## src/rtl/io_pkg.sv

```systemverilog
// Shared definitions for the processor output-port FIFO.
// Optional feature macro: IO_OUT_TIMESTAMP_EN adds a 16-bit capture timestamp
// to every FIFO entry.
package io_pkg;

    localparam int IO_WIDTH    = 16;
    localparam int IO_TS_WIDTH = 16;

`ifdef IO_OUT_TIMESTAMP_EN
    // Entry layout at the default data width: timestamp above data.
    typedef struct packed {
        logic [IO_TS_WIDTH-1:0] ts;
        logic [IO_WIDTH-1:0]    data;
    } io_entry_t;
`else
    // Entry layout at the default data width: data only.
    typedef struct packed {
        logic [IO_WIDTH-1:0] data;
    } io_entry_t;
`endif

    // Stored entry width for a given data width (data plus optional stamp).
    function automatic int entry_width(input int data_width);
`ifdef IO_OUT_TIMESTAMP_EN
        return data_width + IO_TS_WIDTH;
`else
        return data_width;
`endif
    endfunction

endpackage

```

## src/rtl/io_fifo_mem.sv

```systemverilog
// Register-array storage for io_out_fifo: one write port, one asynchronous
// read port. Contents are not reset; the control logic never presents an
// entry that has not been written.
module io_fifo_mem #(
    parameter int EW    = 16,
    parameter int DEPTH = 4,
    parameter int AW    = $clog2(DEPTH)
) (
    input  logic          clk,
    input  logic          we,
    input  logic [AW-1:0] waddr,
    input  logic [EW-1:0] wdata,
    input  logic [AW-1:0] raddr,
    output logic [EW-1:0] rdata
);

    logic [EW-1:0] mem_r [DEPTH];

    // Write the addressed entry when enabled.
    always_ff @(posedge clk) begin
        if (we) begin
            mem_r[waddr] <= wdata;
        end
    end

    assign rdata = mem_r[raddr];

endmodule

```

## src/rtl/io_out_fifo.sv

```systemverilog
// Captures changes on the processor ioOut bus into a small FIFO for the host.
// A new word is queued whenever io_out differs from the previous sample; the
// detect stage is registered, so a word sampled at one edge is written at the
// next. Optional feature macro: IO_OUT_TIMESTAMP_EN (host_ts output carrying
// the free-running cycle count at which each word was sampled).
module io_out_fifo
    import io_pkg::*;
#(
    parameter int WIDTH = 16,
    parameter int DEPTH = 4
) (
    input  logic                       clk,
    input  logic                       reset,
    input  logic [WIDTH-1:0]           io_out,
    output logic [WIDTH-1:0]           host_data,
    output logic                       host_valid,
    input  logic                       host_ready,
    output logic [$clog2(DEPTH):0]     count,
    output logic                       overflow,
    input  logic                       clr_ovf
`ifdef IO_OUT_TIMESTAMP_EN
    ,
    output logic [IO_TS_WIDTH-1:0]     host_ts
`endif
);

    localparam int AW = $clog2(DEPTH);
    localparam int PW = AW + 1;
    localparam int EW = entry_width(WIDTH);

    // Detect stage and FIFO control state.
    logic [WIDTH-1:0] last_q_r;
    logic             pend_r;
    logic [WIDTH-1:0] pend_data_r;
    logic [PW-1:0]    wr_ptr_r;
    logic [PW-1:0]    rd_ptr_r;
    logic [PW-1:0]    count_r;
    logic             valid_r;
    logic             ovf_r;

    // Next-state and datapath signals.
    logic             full_s;
    logic             pop_s;
    logic             wr_en_s;
    logic             drop_s;
    logic             ovf_nxt_s;
    logic [PW-1:0]    wr_ptr_nxt_s;
    logic [PW-1:0]    rd_ptr_nxt_s;
    logic [EW-1:0]    wr_entry_s;
    logic [EW-1:0]    rd_entry_s;

`ifdef IO_OUT_TIMESTAMP_EN
    logic [IO_TS_WIDTH-1:0] ts_cnt_r;
    logic [IO_TS_WIDTH-1:0] pend_ts_r;

    // Free-running cycle counter; wraps naturally at 65535.
    always_ff @(posedge clk) begin
        if (!reset) begin
            ts_cnt_r <= {IO_TS_WIDTH{1'b0}};
        end else begin
            ts_cnt_r <= ts_cnt_r + IO_TS_WIDTH'(1);
        end
    end

    // Hold the stamp of the sampling cycle alongside the pending word.
    always_ff @(posedge clk) begin
        if (!reset) begin
            pend_ts_r <= {IO_TS_WIDTH{1'b0}};
        end else begin
            pend_ts_r <= ts_cnt_r;
        end
    end

    assign wr_entry_s = {pend_ts_r, pend_data_r};
    assign host_ts    = rd_entry_s[EW-1:WIDTH];
`else
    assign wr_entry_s = pend_data_r;
`endif

    // Full when the pointers address the same slot but differ in the wrap bit.
    assign full_s = (wr_ptr_r[AW] != rd_ptr_r[AW]) &&
                    (wr_ptr_r[AW-1:0] == rd_ptr_r[AW-1:0]);

    // Decide push/pop/drop for this cycle and the resulting next state.
    always_comb begin
        pop_s        = valid_r && host_ready;
        wr_en_s      = 1'b0;
        drop_s       = 1'b0;
        wr_ptr_nxt_s = wr_ptr_r;
        rd_ptr_nxt_s = rd_ptr_r;
        ovf_nxt_s    = ovf_r;

        if (pend_r) begin
            if (!full_s || pop_s) begin
                wr_en_s = 1'b1;
            end else begin
                drop_s = 1'b1;
            end
        end else begin
            wr_en_s = 1'b0;
        end

        if (wr_en_s) begin
            wr_ptr_nxt_s = wr_ptr_r + PW'(1);
        end else begin
            wr_ptr_nxt_s = wr_ptr_r;
        end

        if (pop_s) begin
            rd_ptr_nxt_s = rd_ptr_r + PW'(1);
        end else begin
            rd_ptr_nxt_s = rd_ptr_r;
        end

        // A drop in the same cycle as a clear leaves the flag set.
        if (drop_s) begin
            ovf_nxt_s = 1'b1;
        end else if (clr_ovf) begin
            ovf_nxt_s = 1'b0;
        end else begin
            ovf_nxt_s = ovf_r;
        end
    end

    // Sample io_out every cycle and register the change-detect result.
    always_ff @(posedge clk) begin
        if (!reset) begin
            last_q_r    <= {WIDTH{1'b0}};
            pend_r      <= 1'b0;
            pend_data_r <= {WIDTH{1'b0}};
        end else begin
            last_q_r    <= io_out;
            pend_r      <= (io_out != last_q_r);
            pend_data_r <= io_out;
        end
    end

    // Pointer, occupancy, valid and overflow registers.
    always_ff @(posedge clk) begin
        if (!reset) begin
            wr_ptr_r <= {PW{1'b0}};
            rd_ptr_r <= {PW{1'b0}};
            count_r  <= {PW{1'b0}};
            valid_r  <= 1'b0;
            ovf_r    <= 1'b0;
        end else begin
            wr_ptr_r <= wr_ptr_nxt_s;
            rd_ptr_r <= rd_ptr_nxt_s;
            count_r  <= wr_ptr_nxt_s - rd_ptr_nxt_s;
            valid_r  <= (wr_ptr_nxt_s != rd_ptr_nxt_s);
            ovf_r    <= ovf_nxt_s;
        end
    end

    io_fifo_mem #(
        .EW    (EW),
        .DEPTH (DEPTH),
        .AW    (AW)
    ) u_mem (
        .clk   (clk),
        .we    (wr_en_s),
        .waddr (wr_ptr_r[AW-1:0]),
        .wdata (wr_entry_s),
        .raddr (rd_ptr_r[AW-1:0]),
        .rdata (rd_entry_s)
    );

    assign host_data  = rd_entry_s[WIDTH-1:0];
    assign host_valid = valid_r;
    assign count      = count_r;
    assign overflow   = ovf_r;

endmodule

```

## config.mk

```make
export PLATFORM = ihp-sg13g2
export DESIGN_NAME = io_out_fifo
export DESIGN_NICKNAME = d
export VERILOG_FILES = /design/src/rtl/io_pkg.sv /design/src/rtl/io_fifo_mem.sv /design/src/rtl/io_out_fifo.sv
export SDC_FILE = /design/constraint.sdc
export NUM_CORES = 1
export LEC_CHECK = 0
export ABC_AREA = 1
export BUFFER_PORTS_ARGS = -buffer_cell sg13g2_buf_2
export CORE_ASPECT_RATIO = 0.6
export CORE_MARGIN = 20
export CORE_UTILIZATION = 53
export CTS_CLUSTER_SIZE = 5
export DETAILED_ROUTE_END_ITERATION = 8
export PLACE_DENSITY = 0.79
export SKIP_LAST_GASP = 1
export SLEW_MARGIN = 10
export SYNTH_ARGS = -nofsm -noshare
export SYNTH_HDL_FRONTEND = slang
export SYNTH_SLANG_ARGS = --single-unit
export TNS_END_PERCENT = 1
```

## constraint.sdc

```tcl
create_clock -name clk -period 1.15 [get_ports clk]
set_input_delay 0.0575 -clock clk [delete_from_list [all_inputs] [get_ports clk]]
set_output_delay 0.0575 -clock clk [all_outputs]
set_load 0.01 [all_outputs]
```

==> impl_metrics.env, run 1 <==
export IMPL_outcome="finished, violations left"
export IMPL_violations="fanout limit, setup timing"
export IMPL_tap_cells=0
export IMPL_clock_sinks=92
export IMPL_cts_tree="done"
export IMPL_die_y_um=133
export IMPL_grt_max_degree=17
export IMPL_gp_congestion=0.499
export IMPL_critPathLaunchType="flop"
export IMPL_synth_simple_gate_area_share_pct=17.0
export IMPL_ioPinCount=41
export IMPL_drv_fanout=1
export IMPL_fp_row_count=24
export IMPL_finalCritPeriodShare_pct=116
export IMPL_vias=3686
export IMPL_cp_arrival_ns=1.51
export IMPL_worstPathRequired_ns=1.33
export IMPL_rsz0062_at_grt="yes"
export IMPL_antenna_found_initial=0
export IMPL_grt_usage_pct=7.70
export IMPL_crit_type="reg -> reg"
export IMPL_cts_path_max_buffers=2
export IMPL_postLayoutSetupSlackWorst_ns=-0.188
export IMPL_post_drt_wl_per_cell_um=22.2
export IMPL_drive_gt1_share_pct=15.3
export IMPL_synthCells=469
export IMPL_hold_viol=0
export IMPL_synth_xor_area_share_pct=3.58
export IMPL_p_per_area_nw_per_um2=891
export IMPL_final_area_um2=10300
export IMPL_cp_end_kind="flop"
export IMPL_finalSetupViolCount=77
export IMPL_synth_comb_area_leader="simple AND/OR/NAND/NOR gates"
export IMPL_yosysSeqAreaShare_pct=58.5
export IMPL_synth_compound_area_share_pct=14.6
export IMPL_path_max_fanout=4
export IMPL_synthMuxAreaShare_pct=0
export IMPL_placed_area_um2=9010
export IMPL_initial_core_util_pct=54.7
export IMPL_worstMarginPinSlew_ns=0.213
export IMPL_clk_latency_ns=0.29
export IMPL_antenna_cells=0
export IMPL_syn2layout_area_growth_pct=33.4
export IMPL_layout_common_cells="125 x nand2_1, 92 x tiehi, 88 x dfrbpq_1, 64 x o21ai_1, 49 x buf_2"
export IMPL_ir_drop_mv=11.1
export IMPL_fin_worst_skew_ns=0.00405
export IMPL_grt_pass1_wl_um=23200
export IMPL_viasPerCell=5.42
export IMPL_dpl_hpwl_um=11100
export IMPL_finalMaxSlewViolations=0
export IMPL_synth_area_um2=7710
export IMPL_post_route_drc_count=0
export IMPL_drtAntennaViolNets=0
export IMPL_layout_commonest_cell="nand2_1"
export IMPL_synth_avg_cell_area_um2=16.4
export IMPL_ys_ff_latch=92
export IMPL_drt_iter0_drc=253
export IMPL_die_w_um=196
export IMPL_p_leak_nw=318
export IMPL_core_area_um2=14100
export IMPL_numCtsBuffers=17
export IMPL_yosys_warnings=1
export IMPL_min_path_type="in -> reg"
export IMPL_synth_cell_types=26
export IMPL_min_period_ns=1.34
export IMPL_n_fill_cell=607
export IMPL_numPortBuffers=40
export IMPL_clkTransAtPathRegs_ns=0.03
export IMPL_drt_wl_total_um=15100
export IMPL_grt_overflow=0
export IMPL_h_tree_depth=4
export IMPL_dr_pass1_iters=5
export IMPL_max_freq_ghz=0.747
export IMPL_layout_nets=698
export IMPL_clock_root_buffer="buf_8"
export IMPL_grt_pass1_vias=3819
export IMPL_relSlewSlack_pct=91.5
export IMPL_maxCapViolCount=0
export IMPL_fp_dieArea_um2=26100
export IMPL_finalPower_mw=9.16
-- final cells by class --
cell class | count | area, µm² | area share (%)
tie cells | 92 | 668 | 6.49
clock inverters | 4 | 21.8 | 0.212
clock buffers | 17 | 749 | 7.29
flip-flops and latches | 92 | 4510 | 43.9
multi-input cells | 307 | 2740 | 26.6
repair buffers | 126 | 1350 | 13.2
inverters | 42 | 243 | 2.36
-- path summary, 6_finish.rpt --
kind | startpoint | end | slack [ns] | depth (start not counted)
max | rd_ptr_r[2] | host_valid | -0.19 | 11
min | reset | pend_data_r[15] | 0.09 | 4
max reg2reg | rd_ptr_r[2] | host_valid | -0.19 | 11
min reg2reg | u_mem.mem_r[0][11] | u_mem.mem_r[0][11] | 0.29 | 2
-- metal layers --
metal	vias to the layer above	global-route usage [%]	wire length [µm]
Metal5	-	0	67
Metal4	6	0.227	727
Metal3	108	13.1	6800
Metal2	1638	18.2	7510
Metal1	1934	-	-
-- report_power, final --
| part | switching (mW) | internal (mW) | total [mW] |
|---|---|---|---|
| logic | 0.563 | 0.466 | 1.03 |
| clock network | 0.940 | 2.09 | 3.03 |
| registers | 0.167 | 4.94 | 5.10 |
-- cells in the mapped netlist, drive strengths merged --
master,number,area [µm²]
nand2,132,976
dfrbpq,92,4510
o21ai,64,581
inv,42,241
a21oi,39,354
buf,27,245
a22oi,16,174
xor2,15,218
nor2,11,87.1
nand3,10,90.7
nand2b,4,36.3
xnor2,4,58.1
nand4,3,32.7
nor3,3,34.5
nor4,3,32.7
nor2b,2,21.8
a221oi,1,14.5
tiehi,1,7.26
-- kinds of logic (layout without fill, tap and decap cells) --
group           Yosys count  in the layout
xor+xnor                 19             19
simple gates            168            168
other cells               1             92
buf+inv                  69            189
flops                    92             92
compound gates          120            120
-- metrics by stage --
stage / utilization (%) / cells / hold slack, ns / setup TNS (ns) / setup WS, ns
floorplan: - / 560 / 0.137 / 0 / 0.0298
global placement: 63.9 / 631 / 0.214 / -0.661 / -0.0477
detailed placement: 63.9 / 631 / 0.216 / -3.73 / -0.129
CTS: 72.6 / 674 / 0.0776 / -2.35 / -0.0762
global route: 72.9 / 680 / 0.0960 / -12.54 / -0.265
finish: 72.9 / 680 / 0.0868 / -5.97 / -0.188
-- flip-flops by register name (all words and copies together) (netlist names) --
register     flops
count            3
pend_r           1
overflow         1
pend_data_r     16
host_valid       1
u_mem.mem_r     64
rd_ptr_r         3
wr_ptr_r         3
-- repair_timing --
action                                  CTS  global route
endpoints found under the hold margin    19             0
pin swaps                                 1             4
endpoints found under the setup margin   79            83
gates resized for setup                  28             1
setup buffers                             3             6
hold buffers                             19             0
-- worst max-delay path, stage by stage, from the launching register on --
cell and delay (ns):
dfrbpq_1 0.19, xnor2_1 0.12, nor2_2 0.09, nand2_2 0.10, nand3_1 0.12, buf_1 0.10, buf_1 0.06, buf_1 0.06
buf_1 0.06, nand3_1 0.12, a21oi_2 0.11, nand2b_1 0.08
Note: power is estimated with default switching activity, not from simulation.
==> run 2: changes to the inputs <==
--- a/config.mk
+++ b/config.mk
@@ -12,7 +12,7 @@
 export CORE_UTILIZATION = 53
 export CTS_CLUSTER_SIZE = 5
 export DETAILED_ROUTE_END_ITERATION = 8
-export PLACE_DENSITY = 0.79
+export PLACE_DENSITY = 0.78
 export SKIP_LAST_GASP = 1
 export SLEW_MARGIN = 10
 export SYNTH_ARGS = -nofsm -noshare
==> impl_metrics.env, run 2 (synthesis results as in run 1) <==
export IMPL_path_max_fanout=4
export IMPL_relSlewSlack_pct=92.4
export IMPL_h_tree_depth=4
export IMPL_syn2layout_area_growth_pct=33.2
export IMPL_cts_path_max_buffers=2
export IMPL_reg2reg_to="count[2]"
export IMPL_grt_max_degree=17
export IMPL_cts_tree="done"
export IMPL_startpoint="wr_ptr_r[0]"
export IMPL_fin_cells=678
export IMPL_critPathLaunchType="flop"
export IMPL_violations="fanout limit, setup timing"
export IMPL_rrSetupSlack_ns=-0.14
export IMPL_viasPerCell=5.33
export IMPL_postLayoutSetupSlackWorst_ns=-0.141
export IMPL_crit_type="reg -> reg"
export IMPL_antenna_found_initial=0
export IMPL_worstMarginPinSlew_ns=0.191
export IMPL_regToRegStartpoint="wr_ptr_r[0]"
export IMPL_clkTransAtPathRegs_ns=0.03
export IMPL_cp_end_kind="flop"
export IMPL_clk_latency_ns=0.29
export IMPL_finalMaxSlewViolations=0
export IMPL_n_fill_cell=628
export IMPL_place_inst=633
export IMPL_final_area_um2=10300
export IMPL_drtAntennaViolNets=0
export IMPL_clock_root_buffer="buf_8"
export IMPL_core_area_um2=14100
export IMPL_maxCapViolCount=0
export IMPL_numPortBuffers=40
export IMPL_worstPathRequired_ns=1.32
export IMPL_cp_arrival_ns=1.46
export IMPL_fp_dieArea_um2=26100
export IMPL_layout_common_cells="127 x nand2_1, 92 x tiehi, 89 x dfrbpq_1, 64 x o21ai_1, 52 x buf_2"
export IMPL_ioPinCount=41
export IMPL_outcome="finished, violations left"
export IMPL_largest_register_ffs=64
export IMPL_grt_usage_pct=7.84
export IMPL_clock_sinks=92
export IMPL_min_path_type="in -> reg"
export IMPL_dr_pass1_iters=5
export IMPL_grt_overflow=0
export IMPL_drv_fanout=1
export IMPL_drt_iter0_drc=211
export IMPL_fin_worst_skew_ns=0.00508
export IMPL_max_freq_ghz=0.775
export IMPL_gp_congestion=0.501
export IMPL_vias=3617
export IMPL_grt_pass1_vias=3737
export IMPL_slowest_stage="dfrbpq_1"
export IMPL_holdCritStartpoint="reset"
export IMPL_fp_row_count=24
export IMPL_p_per_area_nw_per_um2=892
export IMPL_crit_chain="xor2_1, nor2_2, nand2_2, nand3_1, buf_1, nand2_2, nand3_1, buf_1, a21oi_2, inv_1, nand2_1, nor2b_2"
export IMPL_die_w_um=196
export IMPL_layout_nets=696
export IMPL_post_route_drc_count=0
export IMPL_grt_pass1_wl_um=23800
export IMPL_dpl_hpwl_um=11100
export IMPL_holdPathStages=3
export IMPL_rsz0062_at_grt="yes"
export IMPL_antenna_cells=0
export IMPL_max_stage_delay_ns=0.19
export IMPL_p_leak_nw=313
export IMPL_hold_viol=0
export IMPL_hold_end="wr_ptr_r[2]"
export IMPL_die_y_um=133
export IMPL_finalSetupViolCount=45
export IMPL_drt_wl_total_um=14800
export IMPL_reg2reg_depth=12
export IMPL_post_drt_wl_per_cell_um=21.9
export IMPL_regMostFlops="u_mem.mem_r"
export IMPL_reg_largest_list="u_mem.mem_r (64), pend_data_r (16)"
export IMPL_ir_drop_mv=33.9
export IMPL_min_period_ns=1.29
export IMPL_numCtsBuffers=17
export IMPL_initial_core_util_pct=54.7
export IMPL_drive_gt1_share_pct=15.5
export IMPL_placed_area_um2=9020
export IMPL_finalCritPeriodShare_pct=112
export IMPL_tap_cells=0
export IMPL_layout_commonest_cell="nand2_1"
==> run 2: area by class of cell <==
type | count | area [µm²] | area share [%]
tie cells | 92 | 668 | 6.50
flip-flops and latches | 92 | 4510 | 43.9
clock inverters | 4 | 21.8 | 0.212
repair buffers | 124 | 1350 | 13.2
inverters | 42 | 245 | 2.38
clock buffers | 17 | 749 | 7.30
multi-input cells | 307 | 2720 | 26.5
==> run 2: stage by stage <==
| stage | util (%) | hold slack [ns] | TNS, ns | power, mW | worst slack, ns |
|---|---|---|---|---|---|
| after floorplan | - | 0.137 | 0 | 5.66 | 0.0298 |
| after global placement | 63.9 | 0.212 | -0.123 | 5.99 | -0.0431 |
| after detailed placement | 63.9 | 0.217 | -0.561 | 6.03 | -0.0875 |
| after CTS | 72.6 | 0.0819 | -0.951 | 9.18 | -0.0630 |
| after global routing | 72.8 | 0.0928 | -8.17 | 9.47 | -0.228 |
| final | 72.8 | 0.0824 | -2.07 | 9.16 | -0.141 |
==> run 2: per-layer routing <==
metal	GRT usage, %	wire length [µm]
Metal5	0	0
Metal2	19.1	7960
Metal3	13.0	6680
Metal4	0	209
==> run 2: critical path, delay by kind of cell (launching register included) <==
family | cells | cell delay [ns]
xor gates and xnor gates | 1 | 0.15
and+or+nand+nor | 7 | 0.49
DFF | 1 | 0.19
buffers and inverters | 3 | 0.25
AOI/OAI and AO/OA | 1 | 0.09
==> run 2: what timing repair did <==
item	4_1_cts	5_1_grt
hold buffers	19	0
cloned	0	0
pin swaps	4	1
setup buffers	2	3
endpoints found under the setup margin	57	84
hold endpoints to repair	19	0
resized for setup	27	2
==> run 2: worst max path at each step <==
stage,end,cells past startpoint
final,count[2],12
after global routing,count[2],12
after CTS,count[1],10
after detailed placement,count[2],11
after global placement,count[2],11
after floorplan,count[2],11
==> run 2: power by group <==
part           switching, mW  total [mW]  internal [mW]
clock                  0.948        3.04           2.09
combinational          0.562        1.02          0.457
sequential             0.169        5.11           4.94
total                   1.68        9.16           7.48
==> run 3: changes to the inputs <==
--- a/config.mk
+++ b/config.mk
@@ -9,13 +9,16 @@
 export BUFFER_PORTS_ARGS = -buffer_cell sg13g2_buf_2
 export CORE_ASPECT_RATIO = 0.6
 export CORE_MARGIN = 20
-export CORE_UTILIZATION = 53
+export CORE_UTILIZATION = 54
 export CTS_CLUSTER_SIZE = 5
 export DETAILED_ROUTE_END_ITERATION = 8
 export PLACE_DENSITY = 0.78
+export REMOVE_ABC_BUFFERS = 1
+export SKIP_CTS_REPAIR_TIMING = 1
 export SKIP_LAST_GASP = 1
 export SLEW_MARGIN = 10
 export SYNTH_ARGS = -nofsm -noshare
 export SYNTH_HDL_FRONTEND = slang
+export SYNTH_HIERARCHICAL = 1
 export SYNTH_SLANG_ARGS = --single-unit
 export TNS_END_PERCENT = 1
==> impl_metrics.env, run 3 <==
export IMPL_drt_iter0_drc=190
export IMPL_fin_worst_skew_ns=0.00814
export IMPL_viasPerCell=5.21
export IMPL_min_period_ns=1.21
export IMPL_grt_overflow=0
export IMPL_grt_max_degree=17
export IMPL_largest_register_ffs=64
export IMPL_holdCritStartpoint="host_ready"
export IMPL_yosysTopAreaCell="dfrbpq_1"
export IMPL_crit_chain="buf_8, buf_8, inv_4, buf_8, nand2_1, nor2b_1, nor2_2, buf_2"
export IMPL_numPortBuffers=40
export IMPL_layout_commonest_cell="nand2_1"
export IMPL_rsz0062_at_grt="yes"
export IMPL_critPathTopFamily="buffers and inverters"
export IMPL_drive_gt1_share_pct=20.0
export IMPL_seqPwrFrac_pct=54.1
export IMPL_n_fill_cell=692
export IMPL_intPower_mw=7.88
export IMPL_dr_pass1_iters=4
export IMPL_clock_sinks=92
export IMPL_finalCritPeriodShare_pct=105
export IMPL_clkTransAtPathRegs_ns=0.03
export IMPL_cts_path_max_buffers=2
export IMPL_die_y_um=139
export IMPL_regMostFlops="u_mem/mem_r"
export IMPL_core_area_um2=15500
export IMPL_crit_type="reg -> out"
export IMPL_min_path_type="in -> reg"
export IMPL_clock_root_buffer="buf_8"
export IMPL_reg2reg_depth=12
export IMPL_synth_area_leaders="dfrbpq_1 51%, nand2_1 21%, nand2_2 4.2%"
export IMPL_grt_pass1_wl_um=26800
export IMPL_pre_cts_ws_ns=-0.142
export IMPL_place_inst=754
export IMPL_numCtsBuffers=17
export IMPL_fp_row_count=25
export IMPL_power_clock_fraction_pct=31.2
export IMPL_placed_area_um2=10000
export IMPL_path_max_fanout=8
export IMPL_postLayoutSetupSlackWorst_ns=-0.0605
export IMPL_hold_ws_ns=0.182
export IMPL_fp_dieArea_um2=28400
export IMPL_yosysMostFrequentCell="nand2_1"
export IMPL_reg2reg_to="count[2]"
export IMPL_combPwrFrac_pct=14.6
export IMPL_regToRegStartpoint="rd_ptr_r[1]"
export IMPL_antenna_cells=0
export IMPL_yosysSeqAreaShare_pct=51.2
export IMPL_crit_top_cell="buf_8"
export IMPL_worst_path_buf_inv=5
export IMPL_ioPinCount=41
export IMPL_grt_usage_pct=8.26
export IMPL_critPathLaunchType="flop"
export IMPL_drt_wl_total_um=17600
export IMPL_layout_nets=818
export IMPL_layout_common_cells="256 x nand2_1, 92 x tiehi, 88 x dfrbpq_1, 53 x buf_2, 39 x nand3_1"
export IMPL_worstMarginPinSlew_ns=0.222
export IMPL_synth_avg_cell_area_um2=15.0
export IMPL_final_seq_area_um2=4510
export IMPL_violations="fanout limit, setup timing"
export IMPL_syn2layout_area_growth_pct=29.0
export IMPL_drv_fanout=1
export IMPL_max_stage_delay_ns=0.21
export IMPL_final_util_pct=73.1
export IMPL_tap_cells=0
export IMPL_synth_cell_types=26
export IMPL_synth_commonest_cells="259 x nand2_1, 92 x dfrbpq_1, 39 x nand3_1"
export IMPL_clk_latency_ns=0.30
export IMPL_multi_input_area_um2=3700
export IMPL_cp_arrival_ns=1.15
export IMPL_synth_ff_type="dfrbpq_1"
export IMPL_p_per_area_nw_per_um2=865
export IMPL_cts_tree="done"
export IMPL_max_freq_ghz=0.826
export IMPL_ir_drop_mv=13.4
export IMPL_gp_congestion=0.483
export IMPL_fin_cells=800
export IMPL_p_leak_nw=345
export IMPL_synth_top_area_share_pct=51.2
export IMPL_dpl_hpwl_um=13200
export IMPL_outcome="finished, violations left"
export IMPL_h_tree_depth=4
export IMPL_cp_end_kind="output port"
export IMPL_antenna_found_initial=0
export IMPL_yosys_warnings=4
export IMPL_hold_end="rd_ptr_r[1]"
export IMPL_maxCapViolCount=0
export IMPL_post_drt_wl_per_cell_um=22.0
export IMPL_synth_area_um2=8800
export IMPL_p_sw_share_pct=19.7
export IMPL_grt_pass1_vias=4134
export IMPL_post_route_drc_count=0
export IMPL_finalMaxSlewViolations=0
export IMPL_finalPower_mw=9.81
export IMPL_hold_viol=0
export IMPL_slowest_stage="dfrbpq_2"
export IMPL_vias=4168
export IMPL_drtAntennaViolNets=0
export IMPL_finalSetupTns_ns=-0.671
export IMPL_rrSetupSlack_ns=-0.06
export IMPL_finalSetupViolCount=40
export IMPL_initial_core_util_pct=56.7
export IMPL_final_area_um2=11300
export IMPL_holdPathStages=6
export IMPL_die_w_um=205
export IMPL_relSlewSlack_pct=91.1
export IMPL_worstPathRequired_ns=1.09
export IMPL_reg_largest_list="u_mem/mem_r (64), pend_data_r (16)"
export IMPL_switchingPower_mw=1.93
export IMPL_synthCells=588
export IMPL_ys_ff_latch=92
==> run 3: cell types whose count changed in the layout (fill, tap and decap cells not counted), sizes merged, moves of 2 or more <==
cell,before,now
a21oi,39,4
a22oi,16,0
and2,0,2
buf,122,126
inv,46,33
nand2,132,293
nand2b,4,2
nand3,10,39
nor2,11,34
nor2b,2,32
o21ai,64,1
xnor2,4,6
==> run 3: cells by family (layout without fill, tap and decap cells) <==
logic type                after synthesis  in the layout  share of synthesized area, %
DFF                                    92             92                          51.2
xor gates and xnor gates               21             21                          3.46
AOI/OAI and AO/OA                       5              5                         0.577
other                                   2             92                         0.165
and+or+nand+nor                       411            411                          37.5
buffers and inverters                  57            179                          7.11
==> run 3: worst min-delay path, stage by stage <==
cell	delay [ns]
buf_2	0.06
nand2_2	0.05
buf_1	0.09
inv_1	0.05
a21oi_1	0.09
nor3_1	0.05
==> run 3: how the worst max path moves through the flow <==
stage	slack, ns	to	from	depth (start not counted)
after floorplan	-0.58	u_mem/mem_r[2][0]	rd_ptr_r[0]	8
after global placement	-0.09	u_mem/mem_r[2][0]	wr_ptr_r[1]	6
after CTS	-0.48	host_data[5]	rd_ptr_r[0]	8
final	-0.06	host_data[12]	rd_ptr_r[1]	8
after detailed placement	-0.14	host_data[5]	rd_ptr_r[0]	8
after global routing	-0.14	count[1]	rd_ptr_r[1]	12
==> run 3: layout make-up <==
type,count,share of cell area (%)
Inverter,29,1.62
Sequential cell,92,39.8
Tie cell,92,5.89
Multi-Input combinational cell,437,32.6
Clock inverter,4,0.192
Timing Repair Buffer,129,13.3
Clock buffer,17,6.60
==> run 3: per-layer routing <==
metal	track usage (%)	wire length, µm	up-vias	part of all wire (%)
Metal5	0	19	-	0.11
Metal4	0	458	4	2.6
Metal3	13.8	8020	91	46
Metal2	19.9	9110	1870	52
Metal1	-	-	2203	-
==> run 3: power by group through the flow <==
stage,clock (mW),combinational [mW],sequential (mW)
3_5_place_dp,0,1.29,5.34
2_1_floorplan,0,0.751,5.31
5_1_grt,3.21,1.59,5.34
3_3_place_gp,0,1.25,5.32
6_report,3.07,1.44,5.31
4_1_cts,3.10,1.30,5.30
